### src/rtl/universal_shift_reg.sv
// Universal shift register: hold, load, shift, rotate
// and an autonomous LSB-first serialise sequence.
module universal_shift_reg #(
  parameter int              WIDTH     = 8,
  parameter logic [WIDTH-1:0] RESET_VAL = '0
) (
  input  logic             clk,
  input  logic             reset,
  input  logic [2:0]       mode,
  input  logic [WIDTH-1:0] d_in,
  input  logic             ser_in_l,
  input  logic             ser_in_r,
  output logic [WIDTH-1:0] q_out,
  output logic             ser_out_r,
  output logic             ser_out_l,
  output logic             busy,
  output logic             done
);

  localparam int CW = (WIDTH > 2) ? $clog2(WIDTH) : 1;
  localparam logic [CW-1:0] CNT_MAX = CW'(WIDTH - 1);

  typedef enum logic {
    IDLE = 1'b0,
    SER  = 1'b1
  } state_e;

  state_e           state_q, state_d;
  logic [WIDTH-1:0] q_q, q_d;
  logic [CW-1:0]    count_q, count_d;
  logic             busy_q, busy_d;
  logic             done_q, done_d;

  // State register; reset abandons any running sequence
  always_ff @(posedge clk or negedge reset) begin
    if (!reset) begin
      state_q <= IDLE;
      q_q     <= RESET_VAL;
      count_q <= '0;
      busy_q  <= 1'b0;
      done_q  <= 1'b0;
    end else begin
      state_q <= state_d;
      q_q     <= q_d;
      count_q <= count_d;
      busy_q  <= busy_d;
      done_q  <= done_d;
    end
  end

  // Next-state: mode decode in IDLE, fixed right shift in SER
  always_comb begin
    state_d = state_q;
    q_d     = q_q;
    count_d = count_q;
    busy_d  = busy_q;
    done_d  = 1'b0;
    unique case (state_q)
      IDLE: begin
        unique case (mode)
          3'b000: q_d = q_q;
          3'b001: q_d = d_in;
          3'b010: q_d = {ser_in_l, q_q[WIDTH-1:1]};
          3'b011: q_d = {q_q[WIDTH-2:0], ser_in_r};
          3'b100: q_d = {q_q[0], q_q[WIDTH-1:1]};
          3'b101: q_d = {q_q[WIDTH-2:0], q_q[WIDTH-1]};
          3'b110: begin
            q_d     = d_in;
            count_d = CNT_MAX;
            busy_d  = 1'b1;
            state_d = SER;
          end
          3'b111: q_d = q_q;
          default: q_d = q_q;
        endcase
      end
      SER: begin
        q_d = {ser_in_l, q_q[WIDTH-1:1]};
        if (count_q != '0) begin
          count_d = count_q - CW'(1);
        end else begin
          busy_d  = 1'b0;
          done_d  = 1'b1;
          state_d = IDLE;
        end
      end
      default: state_d = IDLE;
    endcase
  end

  assign q_out     = q_q;
  assign ser_out_r = q_q[0];
  assign ser_out_l = q_q[WIDTH-1];
  assign busy      = busy_q;
  assign done      = done_q;

endmodule
### config.mk
export PLATFORM = asap7
export DESIGN_NAME = universal_shift_reg
export DESIGN_NICKNAME = d
export VERILOG_FILES = /design/src/rtl/universal_shift_reg.sv
export SDC_FILE = /design/constraint.sdc
export NUM_CORES = 1
export LEC_CHECK = 0
export ABC_AREA = 1
export ABC_CLOCK_PERIOD_IN_PS = 443
export BUFFER_PORTS_ARGS = -buffer_cell BUFx2_ASAP7_75t_R
export CORE_ASPECT_RATIO = 0.9
export CORE_MARGIN = 1
export CORE_UTILIZATION = 55
export CORNER = WC
export CTS_CLUSTER_SIZE = 14
export DETAILED_ROUTE_END_ITERATION = 8
export GPL_TIMING_DRIVEN = 0
export HOLD_SLACK_MARGIN = 2.0
export MAX_ROUTING_LAYER = M5
export PLACE_DENSITY = 0.9
export SLEW_MARGIN = 20
export SYNTH_ARGS = -nofsm -noshare
export SYNTH_HDL_FRONTEND = slang
export SYNTH_SLANG_ARGS = --single-unit
### constraint.sdc
# times in ps, capacitances in fF
create_clock -name clk -period 443 [get_ports clk]
set_input_delay 44.3 -clock clk [delete_from_list [all_inputs] [get_ports clk]]
set_output_delay 44.3 -clock clk [all_outputs]
set_load 2 [all_outputs]
### asap7_excerpts/config.mk
# Some lines of asap7/config.mk
# A value set with ?= is a default, which the design's own settings replace.
export DONT_USE_CELLS          = *x1p*_ASAP7* *xp*_ASAP7*
export DONT_USE_CELLS          += SDF* ICG*
export PLACE_DENSITY ?= 0.60
export MIN_ROUTING_LAYER       ?= M2
export MIN_CLK_ROUTING_LAYER   ?= M4
export MAX_ROUTING_LAYER       ?= M7
### asap7_excerpts/tech.lef
# Some lines of asap7/lef/asap7_tech_1x_201209.lef
LAYER M1
  TYPE ROUTING ;
  DIRECTION VERTICAL ;
  PITCH 0.036 ;
  WIDTH 0.018 ;
END M1
LAYER M2
  TYPE ROUTING ;
  DIRECTION HORIZONTAL ;
  WIDTH 0.018 ;
  PITCH 0.045 0.036 ;
END M2
LAYER M3
  TYPE ROUTING ;
  DIRECTION VERTICAL ;
  PITCH 0.036 ;
  WIDTH 0.018 ;
END M3
LAYER M4
  TYPE ROUTING ;
  DIRECTION HORIZONTAL ;
  PITCH 0.048 ;
  WIDTH 0.024 ;
END M4
LAYER M5
  TYPE ROUTING ;
  DIRECTION VERTICAL ;
  PITCH 0.048 ;
  WIDTH 0.024 ;
END M5
LAYER M6
  TYPE ROUTING ;
  DIRECTION HORIZONTAL ;
  PITCH 0.064 ;
  WIDTH 0.032 ;
END M6
LAYER M7
  TYPE ROUTING ;
  DIRECTION VERTICAL ;
  PITCH 0.064 ;
  WIDTH 0.032 ;
  TYPE ROUTING ;
  DIRECTION VERTICAL ;
END M7
# Some lines of asap7/lef/asap7sc7p5t_28_R_1x_220121a.lef
SITE asap7sc7p5t
  CLASS CORE ;
  SIZE 0.054 BY 0.270 ;
END asap7sc7p5t
### asap7_excerpts/setRC.tcl
# Some lines of asap7/setRC.tcl
# kohm/um and fF/um, for estimates until the routed wires are extracted.
set_layer_rc -layer M2 -resistance 4.62311E-02 -capacitance 1.84542E-01
set_layer_rc -layer M3 -resistance 3.63251E-02 -capacitance 1.53955E-01
set_layer_rc -layer M4 -resistance 2.03083E-02 -capacitance 1.89434E-01
set_layer_rc -layer M5 -resistance 1.93005E-02 -capacitance 1.71593E-01
set_layer_rc -layer M6 -resistance 1.18619E-02 -capacitance 1.76146E-01
set_layer_rc -layer M7 -resistance 1.25311E-02 -capacitance 1.47030E-01
set_wire_rc -signal -resistance 3.23151E-02 -capacitance 1.73323E-01
set_wire_rc -clock -resistance 5.13971E-02 -capacitance 1.44549E-01
### asap7_excerpts/cells.lib
/* An excerpt, not the whole library; the values are those that the flow read. It holds, for a
   selection of cell families, the type with the most total area after synthesis of run 1. It also
   covers part of the worst setup path after synthesis of run 1. Delay tables are given for some
   arcs of that path. Units and nominal conditions, the same in each file, are given once.
   Everything else is left out. */
/* asap7/lib/NLDM/asap7sc7p5t_AO_RVT_SS_nldm_211120.lib.gz */
library (asap7sc7p5t_AO_RVT_SS_nldm_211120) {
  delay_model : table_lookup;
  capacitive_load_unit (1,ff);
  leakage_power_unit : "1pW";
  time_unit : "1ps";
  voltage_unit : "1V";
  nom_temperature : 100;
  nom_voltage : 0.63;
  operating_conditions (PVT_0P63V_100C) {
    process : 1;
    temperature : 100;
    voltage : 0.63;
  }
  cell (AOI21x1_ASAP7_75t_R) {
    area : 0.11664;
    leakage_power () {
      value : 1808.77;
    }
    pin (Y) {
      direction : output;
      function : "(!A1 * !B) + (!A2 * !B)";
      max_capacitance : 23.04;
    }
    pin (A1) {
      direction : input;
      capacitance : 1.02945;
    }
    pin (A2) {
      direction : input;
      capacitance : 0.885352;
    }
    pin (B) {
      direction : input;
      capacitance : 1.06635;
    }
  }
}
/* asap7/lib/NLDM/asap7sc7p5t_INVBUF_RVT_SS_nldm_220122.lib.gz */
library (asap7sc7p5t_INVBUF_RVT_SS_nldm_211120) {
  lu_table_template (delay_template_7x7_x1) {
    variable_1 : input_net_transition;
    variable_2 : total_output_net_capacitance;
  }
  cell (BUFx6f_ASAP7_75t_R) {
    area : 0.1458;
    leakage_power () {
      value : 5657.71;
    }
    pin (Y) {
      direction : output;
      function : "A";
      max_capacitance : 184.32;
    }
    pin (A) {
      direction : input;
      capacitance : 1.11924;
    }
  }
  cell (INVx3_ASAP7_75t_R) {
    area : 0.0729;
    pin (Y) {
      direction : output;
      function : "!A";
      max_capacitance : 92.16;
      timing () {
        related_pin : "A";
        timing_sense : negative_unate;
        timing_type : combinational;
        cell_fall (delay_template_7x7_x1) {
          index_1 ("5, 10, 20, 40, 80, 160, 320");
          index_2 ("1.44, 2.88, 5.76, 11.52, 23.04, 46.08, 92.16");
          values ( \
            "6.6227, 9.01092, 13.7301, 23.0647, 41.7038, 78.8235, 153.192", \
            "8.48408, 10.7849, 15.5199, 24.868, 43.4394, 80.6075, 154.987", \
            "11.2209, 14.3869, 19.3142, 28.6378, 47.1749, 84.3335, 158.761", \
            "14.9617, 19.5175, 26.2252, 36.3408, 54.9979, 92.0915, 166.119", \
            "19.9924, 26.2912, 36.0137, 49.9321, 70.5074, 107.595, 181.751", \
            "26.8484, 35.6306, 49.2485, 68.9588, 97.2567, 138.824, 212.603", \
            "35.8842, 48.1267, 66.9776, 94.812, 134.175, 191.672, 275.878" \
          );
        }
      }
    }
    pin (A) {
      direction : input;
      capacitance : 1.64217;
    }
  }
}
/* asap7/lib/NLDM/asap7sc7p5t_OA_RVT_SS_nldm_211120.lib.gz */
library (asap7sc7p5t_OA_RVT_SS_nldm_211120) {
  lu_table_template (delay_template_7x7_x1) {
    variable_1 : input_net_transition;
    variable_2 : total_output_net_capacitance;
  }
  cell (OAI21x1_ASAP7_75t_R) {
    area : 0.11664;
    leakage_power () {
      value : 1909.21;
    }
    pin (Y) {
      direction : output;
      function : "(!A1 * !A2) + (!B)";
      max_capacitance : 46.08;
      timing () {
        related_pin : "A2";
        timing_sense : negative_unate;
        timing_type : combinational;
        cell_rise (delay_template_7x7_x1) {
          index_1 ("5, 10, 20, 40, 80, 160, 320");
          index_2 ("0.72, 1.44, 2.88, 5.76, 11.52, 23.04, 46.08");
          values ( \
            "15.0176, 19.6374, 28.8024, 47.0691, 83.5024, 156.346, 302.021", \
            "16.3733, 20.9956, 30.1969, 48.4706, 84.9119, 157.78, 303.42", \
            "18.913, 23.5581, 32.7193, 51.0865, 87.5827, 160.341, 305.983", \
            "23.016, 28.2691, 37.8724, 56.1437, 92.663, 165.4, 311.097", \
            "28.5238, 35.1494, 46.5346, 66.335, 102.907, 175.657, 321.127", \
            "35.9965, 44.2445, 58.6975, 82.664, 122.738, 195.824, 341.827", \
            "45.8572, 56.72, 75.1071, 105.351, 154.094, 237.068, 381.341" \
          );
        }
      }
    }
    pin (A1) {
      direction : input;
      capacitance : 1.02824;
    }
    pin (A2) {
      direction : input;
      capacitance : 0.874367;
    }
    pin (B) {
      direction : input;
      capacitance : 1.16756;
    }
  }
}
/* asap7/lib/NLDM/asap7sc7p5t_SEQ_RVT_SS_nldm_220123.lib */
library (asap7sc7p5t_SEQ_RVT_SS_nldm_220123) {
  lu_table_template (delay_template_7x7) {
    variable_1 : input_net_transition;
    variable_2 : total_output_net_capacitance;
  }
  cell (DFFASRHQNx1_ASAP7_75t_R) {
    area : 0.37908;
    leakage_power () {
      value : 4004.39;
    }
    pin (QN) {
      direction : output;
      function : "IQN";
      max_capacitance : 46.08;
      timing () {
        related_pin : "CLK";
        timing_sense : non_unate;
        timing_type : rising_edge;
        cell_fall (delay_template_7x7) {
          index_1 ("5, 10, 20, 40, 80, 160, 320");
          index_2 ("0.72, 1.44, 2.88, 5.76, 11.52, 23.04, 46.08");
          values ( \
            "80.3453, 89.6984, 103.894, 124.444, 157.11, 215.258, 327.35", \
            "82.1774, 91.5516, 105.75, 126.286, 158.988, 217.08, 329.112", \
            "85.879, 95.2297, 109.433, 129.978, 162.66, 220.817, 332.963", \
            "92.7843, 102.134, 116.347, 136.878, 169.595, 227.733, 339.94", \
            "103.8, 113.186, 127.4, 147.952, 180.674, 238.76, 350.848", \
            "119.48, 128.851, 143.06, 163.615, 196.357, 254.443, 366.515", \
            "141.763, 151.05, 165.217, 185.76, 218.484, 276.574, 388.898" \
          );
        }
      }
    }
    pin (CLK) {
      direction : input;
      capacitance : 0.433982;
    }
    pin (D) {
      direction : input;
      capacitance : 0.527811;
    }
    pin (RESETN) {
      direction : input;
      capacitance : 0.704025;
    }
    pin (SETN) {
      direction : input;
      capacitance : 1.02641;
    }
    ff (IQN,IQNN) {
      clear : "!SETN";
      clocked_on : "CLK";
      next_state : "!D";
      preset : "!RESETN";
    }
  }
}
/* asap7/lib/NLDM/asap7sc7p5t_SIMPLE_RVT_SS_nldm_211120.lib.gz */
library (asap7sc7p5t_SIMPLE_RVT_SS_nldm_211120) {
  cell (NAND2x1_ASAP7_75t_R) {
    area : 0.08748;
    leakage_power () {
      value : 1019.9;
    }
    pin (Y) {
      direction : output;
      function : "(!A) + (!B)";
      max_capacitance : 46.08;
    }
    pin (A) {
      direction : input;
      capacitance : 0.924899;
    }
    pin (B) {
      direction : input;
      capacitance : 0.924444;
    }
  }
}
# Word-level counts from Yosys, hierarchy flattened
# Index checks and enable logic that the tools add are counted.
dict set report word_totals {
  ff_bits 14
  input_bits 15
  output_inout_bits 12
}
dict set report classes {
  n_addsub 1
  n_eq_ne 11
  n_mux 13
  bitwise_logic 1
  n_reduce_logical 6
}
# cell n
set ops {}
lappend ops {{$pmux W8 S5} 1}
lappend ops {{$pmux W8 S2} 1}
lappend ops {{$eq A3 B3 Y1 const B} 4}
lappend ops {{$eq A3 B2 Y1 const B} 2}
lappend ops {{$mux W1} 6}
lappend ops {{$mux W3} 2}
lappend ops {{$pmux W3 S2} 1}
lappend ops {{$ne A2 B1 Y1 const B} 2}
lappend ops {{$ne A2 B2 Y1 const B} 2}
lappend ops {{$pmux W1 S2} 2}
lappend ops {{$reduce_and A2 Y1} 2}
lappend ops {{$reduce_or A2 Y1} 2}
lappend ops {{$eq A3 B1 Y1 const B} 1}
lappend ops {{$logic_not A3 Y1} 1}
lappend ops {{$reduce_bool A3 Y1} 1}
lappend ops {{$sub A3 B1 Y3 const B} 1}
lappend ops {{$not A1 Y1} 1}

# Depth between registers and ports, before layout
# Gate-level depths: netlist of run 1.
dict set report logic_depth {
  ltp_word 4
  ltp_mapped 8
}

# Worst setup path before layout of run 1
# Ideal clock, no wire load.
dict set report synth_path {
  path_kind {reg2reg}
  from {register state_q}
  to {register count_q[0]}
  t_arrival_ps 295.9
  setup_slack_ps 107.9
  path_stages_with_launch 9
  n_path_buf 1
  period_less_slack_ps 335.1
  cell_sequence {DFFASRHQNx1 INVx4 NAND2x2 OR2x2 NOR2x2 INVx3 OA21x2 BUFx6f OAI21x1}
}
dict set report synth_via {
  elab_chain_cells 3
  word_cells_on_any_way 5
}
# item line
set synth_lines {}
lappend synth_lines {{start, declared} 28} ;# state_e state_q, state_d;
lappend synth_lines {{start signal, assigned} 43} ;# state_q <= state_d;
lappend synth_lines {{$not A1 Y1} --}
lappend synth_lines {{$ne A2 B1 Y1 (no source line)} --}
lappend synth_lines {{$reduce_and A2 Y1 (no source line)} --}
lappend synth_lines {{end signal, assigned} 45} ;# count_q <= count_d;
lappend synth_lines {{end, declared} 30} ;# logic [CW-1:0] count_q, count_d;
# Parallel ways exist; a longest one is shown, timed or not.
# A chain may end at the register's enable or synchronous reset.

# Worst setup path after layout of run 1
# Same ends and word-level chain as after synthesis.

# Use of the excerpt's cells after synthesis of run 1
# cell_type n area_um2
set synth_cells_by_type {}
lappend synth_cells_by_type {DFFASRHQNx1 14 5.307}
lappend synth_cells_by_type {OAI21x1 18 2.100}
lappend synth_cells_by_type {AOI21x1 16 1.866}
lappend synth_cells_by_type {NAND2x1 17 1.487}
lappend synth_cells_by_type {BUFx6f 5 0.729}
lappend synth_cells_by_type {INVx3 1 0.073}
lappend synth_cells_by_type {{types not in the excerpt (17)} 53 4.476}
lappend synth_cells_by_type {total 124 16.038}

# Cell delays on the worst setup path before layout of run 1
# Ideal clock, no wire load.
dict set report synth_path_start {
  path_kind {reg2reg}
  launch_clock_arrival_ps 0.0
}
# cell_type pins edges input_slew_ps load_fF cell_delay_ps
set synth_path_arcs {}
lappend synth_path_arcs {DFFASRHQNx1 CLK->QN rise->fall 0.0 3.92 109.4}
lappend synth_path_arcs {INVx4 A->Y fall->rise 69.8 3.49 25.7}
lappend synth_path_arcs {NAND2x2 B->Y rise->fall 31.1 1.97 17.7}
lappend synth_path_arcs {OR2x2 B->Y fall->fall 21.1 2.45 42.8}
lappend synth_path_arcs {NOR2x2 B->Y fall->rise 22.6 2.70 21.6}
lappend synth_path_arcs {INVx3 A->Y rise->fall 28.6 1.03 11.8}
lappend synth_path_arcs {OA21x2 B->Y fall->fall 11.2 1.12 26.1}
lappend synth_path_arcs {BUFx6f A->Y fall->fall 16.3 1.39 25.8}
lappend synth_path_arcs {OAI21x1 A2->Y fall->rise 9.8 0.53 15.1}
dict set report synth_capture {
  t_arrival_ps 295.9
  required_ps 403.7
  setup_slack_ps 107.9
}

==> impl_metrics.yaml, run 1 <==
min_path:
  hold_class: "in -> async"
route:
  post-route-drc-count: 0
  drtIter0Drc: 30
  vias: 1173
  drt-total-wl_um: 283
  antenna_left: 0
  wl_per_cell_um: 1.39
  vias_per_cell: 5.78
  firstDrtPassIters: 2
outcome:
  outcome: "finished clean"
timing:
  relSlewSlack_pct: 60.8
  whs_ps: 3.48
  setup_viol: 0
  min_period_ps: 349
  worstMarginPinSlew_ps: 126
  finalClockSkew_ps: 5.24
  fmax_mhz: 2870
  finalCritPeriodShare_pct: 78.8
  setup_tns_ps: 0
  maxSlewViolCount: 0
  rsz0062_at_grt: "false"
  report.final.hold_viol_count: 0
placed_design:
  gp_congestion: 0.536
  hpwl_um: 236
  dp.cells: 198
  port_buffers: 25
finish:
  n_antenna_cell: 0
  stdcell_count: 203
  multi_input_area_sq_um: 8.75
  n_fill_cell: 141
  seq_area_sq_um: 5.31
  drive_above_1_share_pct: 35.3
  fin_nets: 183
  utilization_pct: 73.1
  area_growth_pct: 24.4
critical_path:
  crit_path_max_incr_delay_ps: 125
  cp_cell_sequence: "INVx4 -> NAND2x2 -> OR2x2 -> NOR2x2 -> INVx3 -> OA21x2 -> BUFx6f -> OAI21x1"
  crit_cells: 8
  required_ps: 477
  r2r_cells: 8
  critPathLaunchType: "register"
  criticalPathCategory: "reg -> reg"
  cp-end-kind: "register"
  cp_slowest_cell: "DFFASRHQNx1"
  setup.worst_path.start: "state_q$_DFF_PN0_"
  reg2reg_setup_slack_ps: 94
  worstReg2RegStart: "state_q$_DFF_PN0_"
  cp.arrival_ps: 383
  cpLargestDelayFamily: "flip-flops"
  r2r_end: "count_q[0]$_DFFE_PN0P_"
  worstPathMaxFanout: 3
  critPathBufInv: 3
  critPathCapture: "count_q[0]$_DFFE_PN0P_"
clock_network:
  clk_latency_ps: 63
  clk_pin_slew_ps: 40
  h-tree-depth: 1
  cts_resized: 0
  cts_tree: "done"
  clock_sinks: 14
  cts_buffers: 3
  cts.path.max_buffers: 2
  ctsRootBufferMaster: "BUFx2"
synthesis:
  synth_area_leader_cell: "DFFASRHQNx1"
  synth_cells: 124
  yosys_warnings: 1
  syn_area_sq_um: 16.0
  synth_area_leaders: "DFFASRHQNx1 (33%), OAI21x1 (13%), AOI21x1 (12%), NAND2x1 (9.3%), BUFx6f (4.5%)"
  ys_seq_area_share_pct: 33.1
  synth.most_common_cell: "OAI21x1"
  netlist_top_cells_count: "OAI21x1 (18), NAND2x1 (17), AOI21x1 (16), INVx1 (16), DFFASRHQNx1 (14)"
  async_flop_share_pct: 100
  syn_area_per_cell_sq_um: 0.129
  synth.distinct_cells: 23
  synth_top_area_share_pct: 33.1
  ys_ff_latch: 14
  ys.flop_type: "DFFASRHQNx1"
floorplan:
  die-area_sq_um: 54.8
  coreArea_sq_um: 27.3
  die_w_um: 7.69
  io_pins: 27
  initial_core_util_pct: 58.8
  fp.dieH_um: 7.12
  row_count: 18
grt:
  grt_first_pass_wirelength_um: 479
  grt_pass1_vias: 1124
  grt_usage_pct: 9.04
  grt_max_degree: 15
  grt-ovfl-total: 0
pwr:
  ir_drop_mv: 5.47
  leakagePower_nw: 194
  powerDensity_nw_per_um2: 9530
run:
  cap_viol_max_count: 0
==> flip-flops by register name, indices dropped and copies added, names as in the netlist <==
register	count
busy	1
done	1
q_out	8
state_q	1
count_q	3
==> layer usage <==
| metal | part of all wire [%] | vias up | global-route usage (%) | wire length (um) |
|---|---|---|---|---|
| M7 | 0 | - | - | 0 |
| M6 | 0 | 0 | - | 0 |
| M5 | 5.3 | 0 | 3.23 | 15 |
| M4 | 8.8 | 18 | 2.06 | 25 |
| M3 | 48 | 64 | 13.8 | 137 |
| M2 | 37 | 630 | 14.8 | 105 |
| M1 | - | 461 | - | - |
==> area by class of cell <==
class,instances,share of cell area [%]
inverters,21,5.34
multi-input cells,81,43.9
well taps,36,5.26
tie cells,14,3.07
repair buffers,26,9.50
clock buffers,4,1.97
flip-flops and latches,14,26.6
plain buffers,7,4.39
==> cells by family after synthesis <==
| group | synth area share [%] |
|---|---|
| DFF | 33.1 |
| other | 0.273 |
| and+or+nand+nor | 25.7 |
| AOI/OAI and AO/OA | 28.8 |
| buffers and inverters | 12.1 |
==> layout by cell type, fill, tap and decap left out, types with 2 or more instances in the layout <==
cell	synthesis	final
NOR3x1	2	2
BUFx6f	5	5
NOR2x2	2	2
INVx4	2	2
DFFASRHQNx1	14	14
NAND2x1	17	17
TIEHIx1	1	14
INVx1	16	16
INVx2	2	2
OA21x2	3	3
AND2x2	7	7
OAI21x1	18	18
AOI21x1	16	16
AO21x1	4	4
NOR2x1	4	4
NAND2x2	3	3
BUFx2	2	31
==> how the worst min path moves through the flow <==
| stage | slack (ps) | cells after the start | from | to |
|---|---|---|---|---|
| final | 3 | 2 | reset | q_out[5]$_DFFE_PN0P_ |
| after global routing | 4 | 2 | reset | q_out[5]$_DFFE_PN0P_ |
| after detailed placement | 62 | 1 | reset | q_out[5]$_DFFE_PN0P_ |
| after CTS | 4 | 2 | reset | q_out[5]$_DFFE_PN0P_ |
| after floorplan | 16 | 0 | reset | busy$_DFFE_PN0P_ |
| after global placement | 61 | 1 | reset | q_out[5]$_DFFE_PN0P_ |
==> through the flow <==
stage,instance area [sq um],setup WS [ps],power (mW)
floorplan,16.6,108,0.147
global placement,19.5,98.5,0.169
detailed placement,19.5,94.1,0.171
CTS,19.9,92.4,0.192
global route,19.9,83.8,0.198
finish,19.9,94.1,0.190
==> power breakdown <==
part           leakage, nW  switching (mW)  internal [mW]  total [mW]
logic                  154          0.0613         0.0464       0.108
registers             33.8          0.0101         0.0515      0.0616
clock network         6.13         0.00932         0.0113      0.0207
==> what timing repair did <==
action / 4_1_cts / 5_1_grt
hold buffers: 1 / 0
endpoints found under the hold margin: 14 / 0
setup buffers: 0 / 0
No activity file was read; power rests on OpenSTA's default activity.
==> inputs of run 2 (changes only) <==
--- a/config.mk
+++ b/config.mk
@@ -6,18 +6,18 @@
 export NUM_CORES = 1
 export LEC_CHECK = 0
 export ABC_AREA = 1
-export ABC_CLOCK_PERIOD_IN_PS = 443
+export ABC_CLOCK_PERIOD_IN_PS = 310
 export BUFFER_PORTS_ARGS = -buffer_cell BUFx2_ASAP7_75t_R
 export CORE_ASPECT_RATIO = 0.9
 export CORE_MARGIN = 1
-export CORE_UTILIZATION = 55
+export CORE_UTILIZATION = 49
 export CORNER = WC
 export CTS_CLUSTER_SIZE = 14
 export DETAILED_ROUTE_END_ITERATION = 8
 export GPL_TIMING_DRIVEN = 0
 export HOLD_SLACK_MARGIN = 2.0
 export MAX_ROUTING_LAYER = M5
-export PLACE_DENSITY = 0.9
+export PLACE_DENSITY = 0.86
 export SLEW_MARGIN = 20
 export SYNTH_ARGS = -nofsm -noshare
 export SYNTH_HDL_FRONTEND = slang
==> constraint.sdc (replaced) <==
# times in ps, capacitances in fF
create_clock -name clk -period 310 [get_ports clk]
set_input_delay 31 -clock clk [delete_from_list [all_inputs] [get_ports clk]]
set_output_delay 31 -clock clk [all_outputs]
set_load 2 [all_outputs]
==> impl_metrics.yaml, run 2 (synthesis results as in run 1) <==
placed_design:
  dp.cells: 200
  hpwl_um: 238
  gp_congestion: 0.522
  port_buffers: 25
route:
  wl_m3_um: 155
  vias_per_cell: 5.75
  wl_m4_um: 22
  firstDrtPassIters: 2
  post-route-drc-count: 0
  antenna_left: 0
  wl_per_cell_um: 1.44
  drtIter0Drc: 21
  drt-total-wl_um: 310
  vias: 1236
  drt-m2-wl_um: 119
timing:
  min_period_ps: 318
  setup_viol: 3
  worst_slack_ps: -8.29
  report.final.hold_viol_count: 0
  finalCritPeriodShare_pct: 103
  relSlewSlack_pct: 61.4
  worstMarginPinSlew_ps: 124
  whs_ps: 14.9
  rsz0062_at_grt: "true"
  finalClockSkew_ps: 4.71
  fmax_mhz: 3140
  maxSlewViolCount: 0
critical_path:
  criticalPathCategory: "reg -> reg"
  critPathLaunchType: "register"
  cp-end-kind: "register"
  cp.arrival_ps: 353
  required_ps: 345
  r2r_cells: 8
  worstPathMaxFanout: 3
pwr:
  power_mw: 0.280
  powerDensity_nw_per_um2: 13500
  p_clk_share_pct: 10.5
  combPwrFrac_pct: 58.9
  p_int_mw: 0.161
  leakagePower_nw: 206
  p_seq_share_pct: 30.6
  p_switching_mw: 0.119
  power_switching_share_pct: 42.4
  ir_drop_mv: 3.24
clock_network:
  clock_sinks: 14
  clk_latency_ps: 62
  cts_buffers: 3
  cts_tree: "done"
  ctsRootBufferMaster: "BUFx2"
  cts.path.max_buffers: 2
  clk_pin_slew_ps: 40
  h-tree-depth: 1
floorplan:
  die_w_um: 8.03
  row_count: 19
  fp.dieH_um: 7.43
  die-area_sq_um: 59.6
  io_pins: 27
  initial_core_util_pct: 52.2
  coreArea_sq_um: 30.7
finish:
  n_antenna_cell: 0
  final_cell_mix: "BUFx2 (40), OAI21x1 (18), NAND2x1 (17)"
  stdcell_count: 215
  area_growth_pct: 29.1
  final_common_cell: "BUFx2"
  n_fill_cell: 173
  seq_area_sq_um: 5.31
  utilization_pct: 67.3
  largest_register_ffs: 8
  multi_input_area_sq_um: 8.75
  fin_nets: 193
  drive_above_1_share_pct: 39.5
grt:
  grt_max_degree: 15
  grt_usage_pct: 8.87
  grt-ovfl-total: 0
  grt_pass1_vias: 1250
  grt_first_pass_wirelength_um: 533
outcome:
  violations: "negative setup slack"
  outcome: "complete, but fails checks"
run:
  cap_viol_max_count: 0
min_path:
  hold_class: "in -> async"
run 2: changes by cell type in the layout (fill, tap and decap cells not counted), sizes merged:
cell and change:
BUF +10
run 2: repair_timing:
action | in CTS | in global routing
hold endpoints to repair | 15 | 0
hold buffers | 3 | 0
gates resized for setup | 1 | 2
setup endpoints to repair | 12 | 10
setup buffers | 8 | 3
pin swaps | 4 | 8
gates cloned | 0 | 0
run 2: metrics by stage:
step	setup TNS [ps]	instance area, sq um	setup WS [ps]
finish	-9.46	20.7	-8.29
global route	-83.1	20.7	-19.3
CTS	-7.31	20.6	-7.14
detailed placement	-166	19.5	-38.3
global placement	-132	19.5	-34.1
floorplan	-27.8	16.6	-25.1
run 2: final cells by class:
| type | instances | share of cell area [%] |
|---|---|---|
| Multi-Input combinational cell | 81 | 42.3 |
| Tap cell | 38 | 5.35 |
| Tie cell | 14 | 2.96 |
| Inverter | 21 | 5.21 |
| Buffer | 5 | 2.82 |
| Timing Repair Buffer | 38 | 13.9 |
| Clock buffer | 4 | 1.90 |
| Sequential cell | 14 | 25.6 |
run 2: worst max-delay path, stage by stage, from the launching register on:
cell,delay [ps]
DFFASRHQNx1,100
BUFx3,40
INVx4,15
NAND2x2,13
OR2x2,43
NOR2x2,22
INVx3,12
OA21x2,28
OAI21x1,19
run 2: per-layer routing:
layer / GRT usage, % / up-vias / part of all wire, %
M1: - / 481 / -
M3: 14.1 / 58 / 50
M2: 14.1 / 679 / 38
M4: 2.30 / 18 / 7.1
M7: - / - / 0
M6: - / 0 / 0
M5: 2.64 / 0 / 4.2
run 2: worst paths after layout:
check,startpoint,endpoint,slack (ps)
worst max-delay path,state_q$_DFF_PN0_,count_q[0]$_DFFE_PN0P_,-8
worst min-delay path,reset,q_out[4]$_DFFE_PN0P_,15
min in group clk,d_in[5],q_out[5]$_DFFE_PN0P_,17
max in group asynchronous,reset,state_q$_DFF_PN0_,262
worst min register to register,count_q[1]$_DFFE_PN0P_,count_q[1]$_DFFE_PN0P_,91
worst max register to register,state_q$_DFF_PN0_,count_q[0]$_DFFE_PN0P_,-8
run 2: power groups by stage:
stage | Clock, mW | Sequential [mW] | Combinational, mW
finish | 0.0295 | 0.0858 | 0.165
CTS | 0.0301 | 0.0858 | 0.165
global route | 0.0316 | 0.0872 | 0.173
detailed placement | 0 | 0.0895 | 0.155
global placement | 0 | 0.0888 | 0.153
floorplan | 0 | 0.0879 | 0.122
==> inputs of run 3 (changes only) <==
--- a/config.mk
+++ b/config.mk
@@ -18,6 +18,7 @@
 export HOLD_SLACK_MARGIN = 2.0
 export MAX_ROUTING_LAYER = M5
 export PLACE_DENSITY = 0.86
+export REMOVE_ABC_BUFFERS = 1
 export SLEW_MARGIN = 20
 export SYNTH_ARGS = -nofsm -noshare
 export SYNTH_HDL_FRONTEND = slang
==> impl_metrics.yaml, run 3 (synthesis results as in run 1) <==
critical_path:
  worstPathMaxFanout: 3
  cpLargestDelayFamily: "flip-flops"
  criticalPathCategory: "reg -> reg"
  cp_cell_sequence: "INVx4 -> NAND2x2 -> OR2x2 -> NOR2x2 -> INVx3 -> OA21x2 -> OAI21x1"
  cp.arrival_ps: 353
  critPathBufInv: 2
  cp-end-kind: "register"
  crit_path_max_incr_delay_ps: 123
  cp_slowest_cell: "DFFASRHQNx1"
  required_ps: 345
  critPathLaunchType: "register"
route:
  firstDrtPassIters: 1
  post-route-drc-count: 0
  drtIter0Drc: 0
  vias_per_cell: 5.96
  wl_per_cell_um: 1.47
  antenna_left: 0
  drt-total-wl_um: 305
  vias: 1239
pwr:
  power_mw: 0.272
  ir_drop_mv: 3.36
  powerDensity_nw_per_um2: 13600
  leakagePower_nw: 190
timing:
  worst_slack_ps: -8.00
  min_period_ps: 318
  setup_viol: 3
  fmax_mhz: 3140
  setup_tns_ps: -14.3
  finalClockSkew_ps: 4.84
  whs_ps: 14.0
  report.final.hold_viol_count: 0
  maxSlewViolCount: 0
  rsz0062_at_grt: "true"
  relSlewSlack_pct: 50.8
  finalCritPeriodShare_pct: 103
  worstMarginPinSlew_ps: 157
run:
  cap_viol_max_count: 0
finish:
  multi_input_area_sq_um: 8.75
  area_growth_pct: 24.8
  final_common_cell: "BUFx2"
  final_cell_mix: "BUFx2 (36), OAI21x1 (18), NAND2x1 (17)"
  stdcell_count: 208
  n_fill_cell: 160
  seq_area_sq_um: 5.31
  n_antenna_cell: 0
  drive_above_1_share_pct: 36.5
  final_area_sq_um: 20.0
  fin_nets: 186
  largest_register_ffs: 8
grt:
  grt_first_pass_wirelength_um: 508
  grt_max_degree: 17
  grt_pass1_vias: 1211
  grt-ovfl-total: 0
  grt_usage_pct: 8.41
floorplan:
  row_count: 19
  coreArea_sq_um: 30.7
  die-area_sq_um: 59.6
  fp.dieH_um: 7.43
  io_pins: 27
  die_w_um: 8.03
  initial_core_util_pct: 52.2
clock_network:
  cts.path.max_buffers: 2
  ctsRootBufferMaster: "BUFx2"
  cts_buffers: 3
  cts_resized: 0
  cts_tree: "done"
  h-tree-depth: 1
  clk_latency_ps: 62
  clk_pin_slew_ps: 41
  clock_sinks: 14
placed_design:
  gp_congestion: 0.515
  port_buffers: 26
  dp.cells: 194
  hpwl_um: 225
  place_area_sq_um: 18.7
min_path:
  hold_class: "in -> async"
outcome:
  violations: "negative setup slack"
  outcome: "complete, but fails checks"
## run 3: cell count changes in the layout (fill, tap and decap cells not counted)
cell	before	now
BUFx2	40	36
BUFx6f	4	2
BUFx3	2	1
INVx1	15	16
INVx2	3	2
## run 3: through the flow
stage	setup slack [ps]	utilization (%)
final	-8.00	65.1
after global routing	-15.9	65.1
after CTS	-6.36	64.8
after detailed placement	-59.0	60.9
after global placement	-57.5	60.9
after floorplan	-26.9	-
## run 3: layout make-up
cell class | count | area share (%)
Clock buffer | 4 | 1.97
Inverter | 21 | 5.32
Multi-Input combinational cell | 81 | 43.7
Sequential cell | 14 | 26.5
Tap cell | 38 | 5.54
Tie cell | 14 | 3.06
Timing Repair Buffer | 36 | 13.9
## run 3: power by group
group          total, mW  internal, mW  switching, mW
sequential        0.0881        0.0735         0.0146
combinational      0.155        0.0656         0.0888
clock             0.0298        0.0162         0.0136
total              0.272         0.155          0.117
## run 3: path summary, 6_finish.rpt
path | start | endpoint | slack, ps | depth (start not counted)
setup / recovery | state_q$_DFF_PN0_ | count_q[0]$_DFFE_PN0P_ | -8 | 7
hold / removal | reset | q_out[3]$_DFFE_PN0P_ | 14 | 3
setup reg to reg | state_q$_DFF_PN0_ | count_q[0]$_DFFE_PN0P_ | -8 | 7
hold reg to reg | count_q[1]$_DFFE_PN0P_ | count_q[1]$_DFFE_PN0P_ | 91 | 1
max in group asynchronous | reset | busy$_DFFE_PN0P_ | 263 | 3
min in group clk | d_in[2] | q_out[2]$_DFFE_PN0P_ | 18 | 5
## run 3: worst reg2reg max path, stage by stage (launching register included)
cell and delay, ps:
DFFASRHQNx1 123, INVx4 27, NAND2x2 16, OR2x2 42, NOR2x2 23, INVx3 14, OA21x2 28, OAI21x1 19
## run 3: routing by layer
metal	part of all wire, %	up-vias	wire (um)	GRT usage (%)
M2	37	666	112	13.3
M3	49	86	150	13.7
M1	-	467	-	-
M7	0	-	0	-
M4	8.9	20	27	1.35
M5	4.9	0	15	2.99
M6	0	0	0	-
## run 3: repair_timing
action	CTS	global route
setup buffers	6	1
hold endpoints to repair	15	0
endpoints found under the setup margin	10	11
hold buffers	3	0
pin swaps	1	15
cloned	0	0
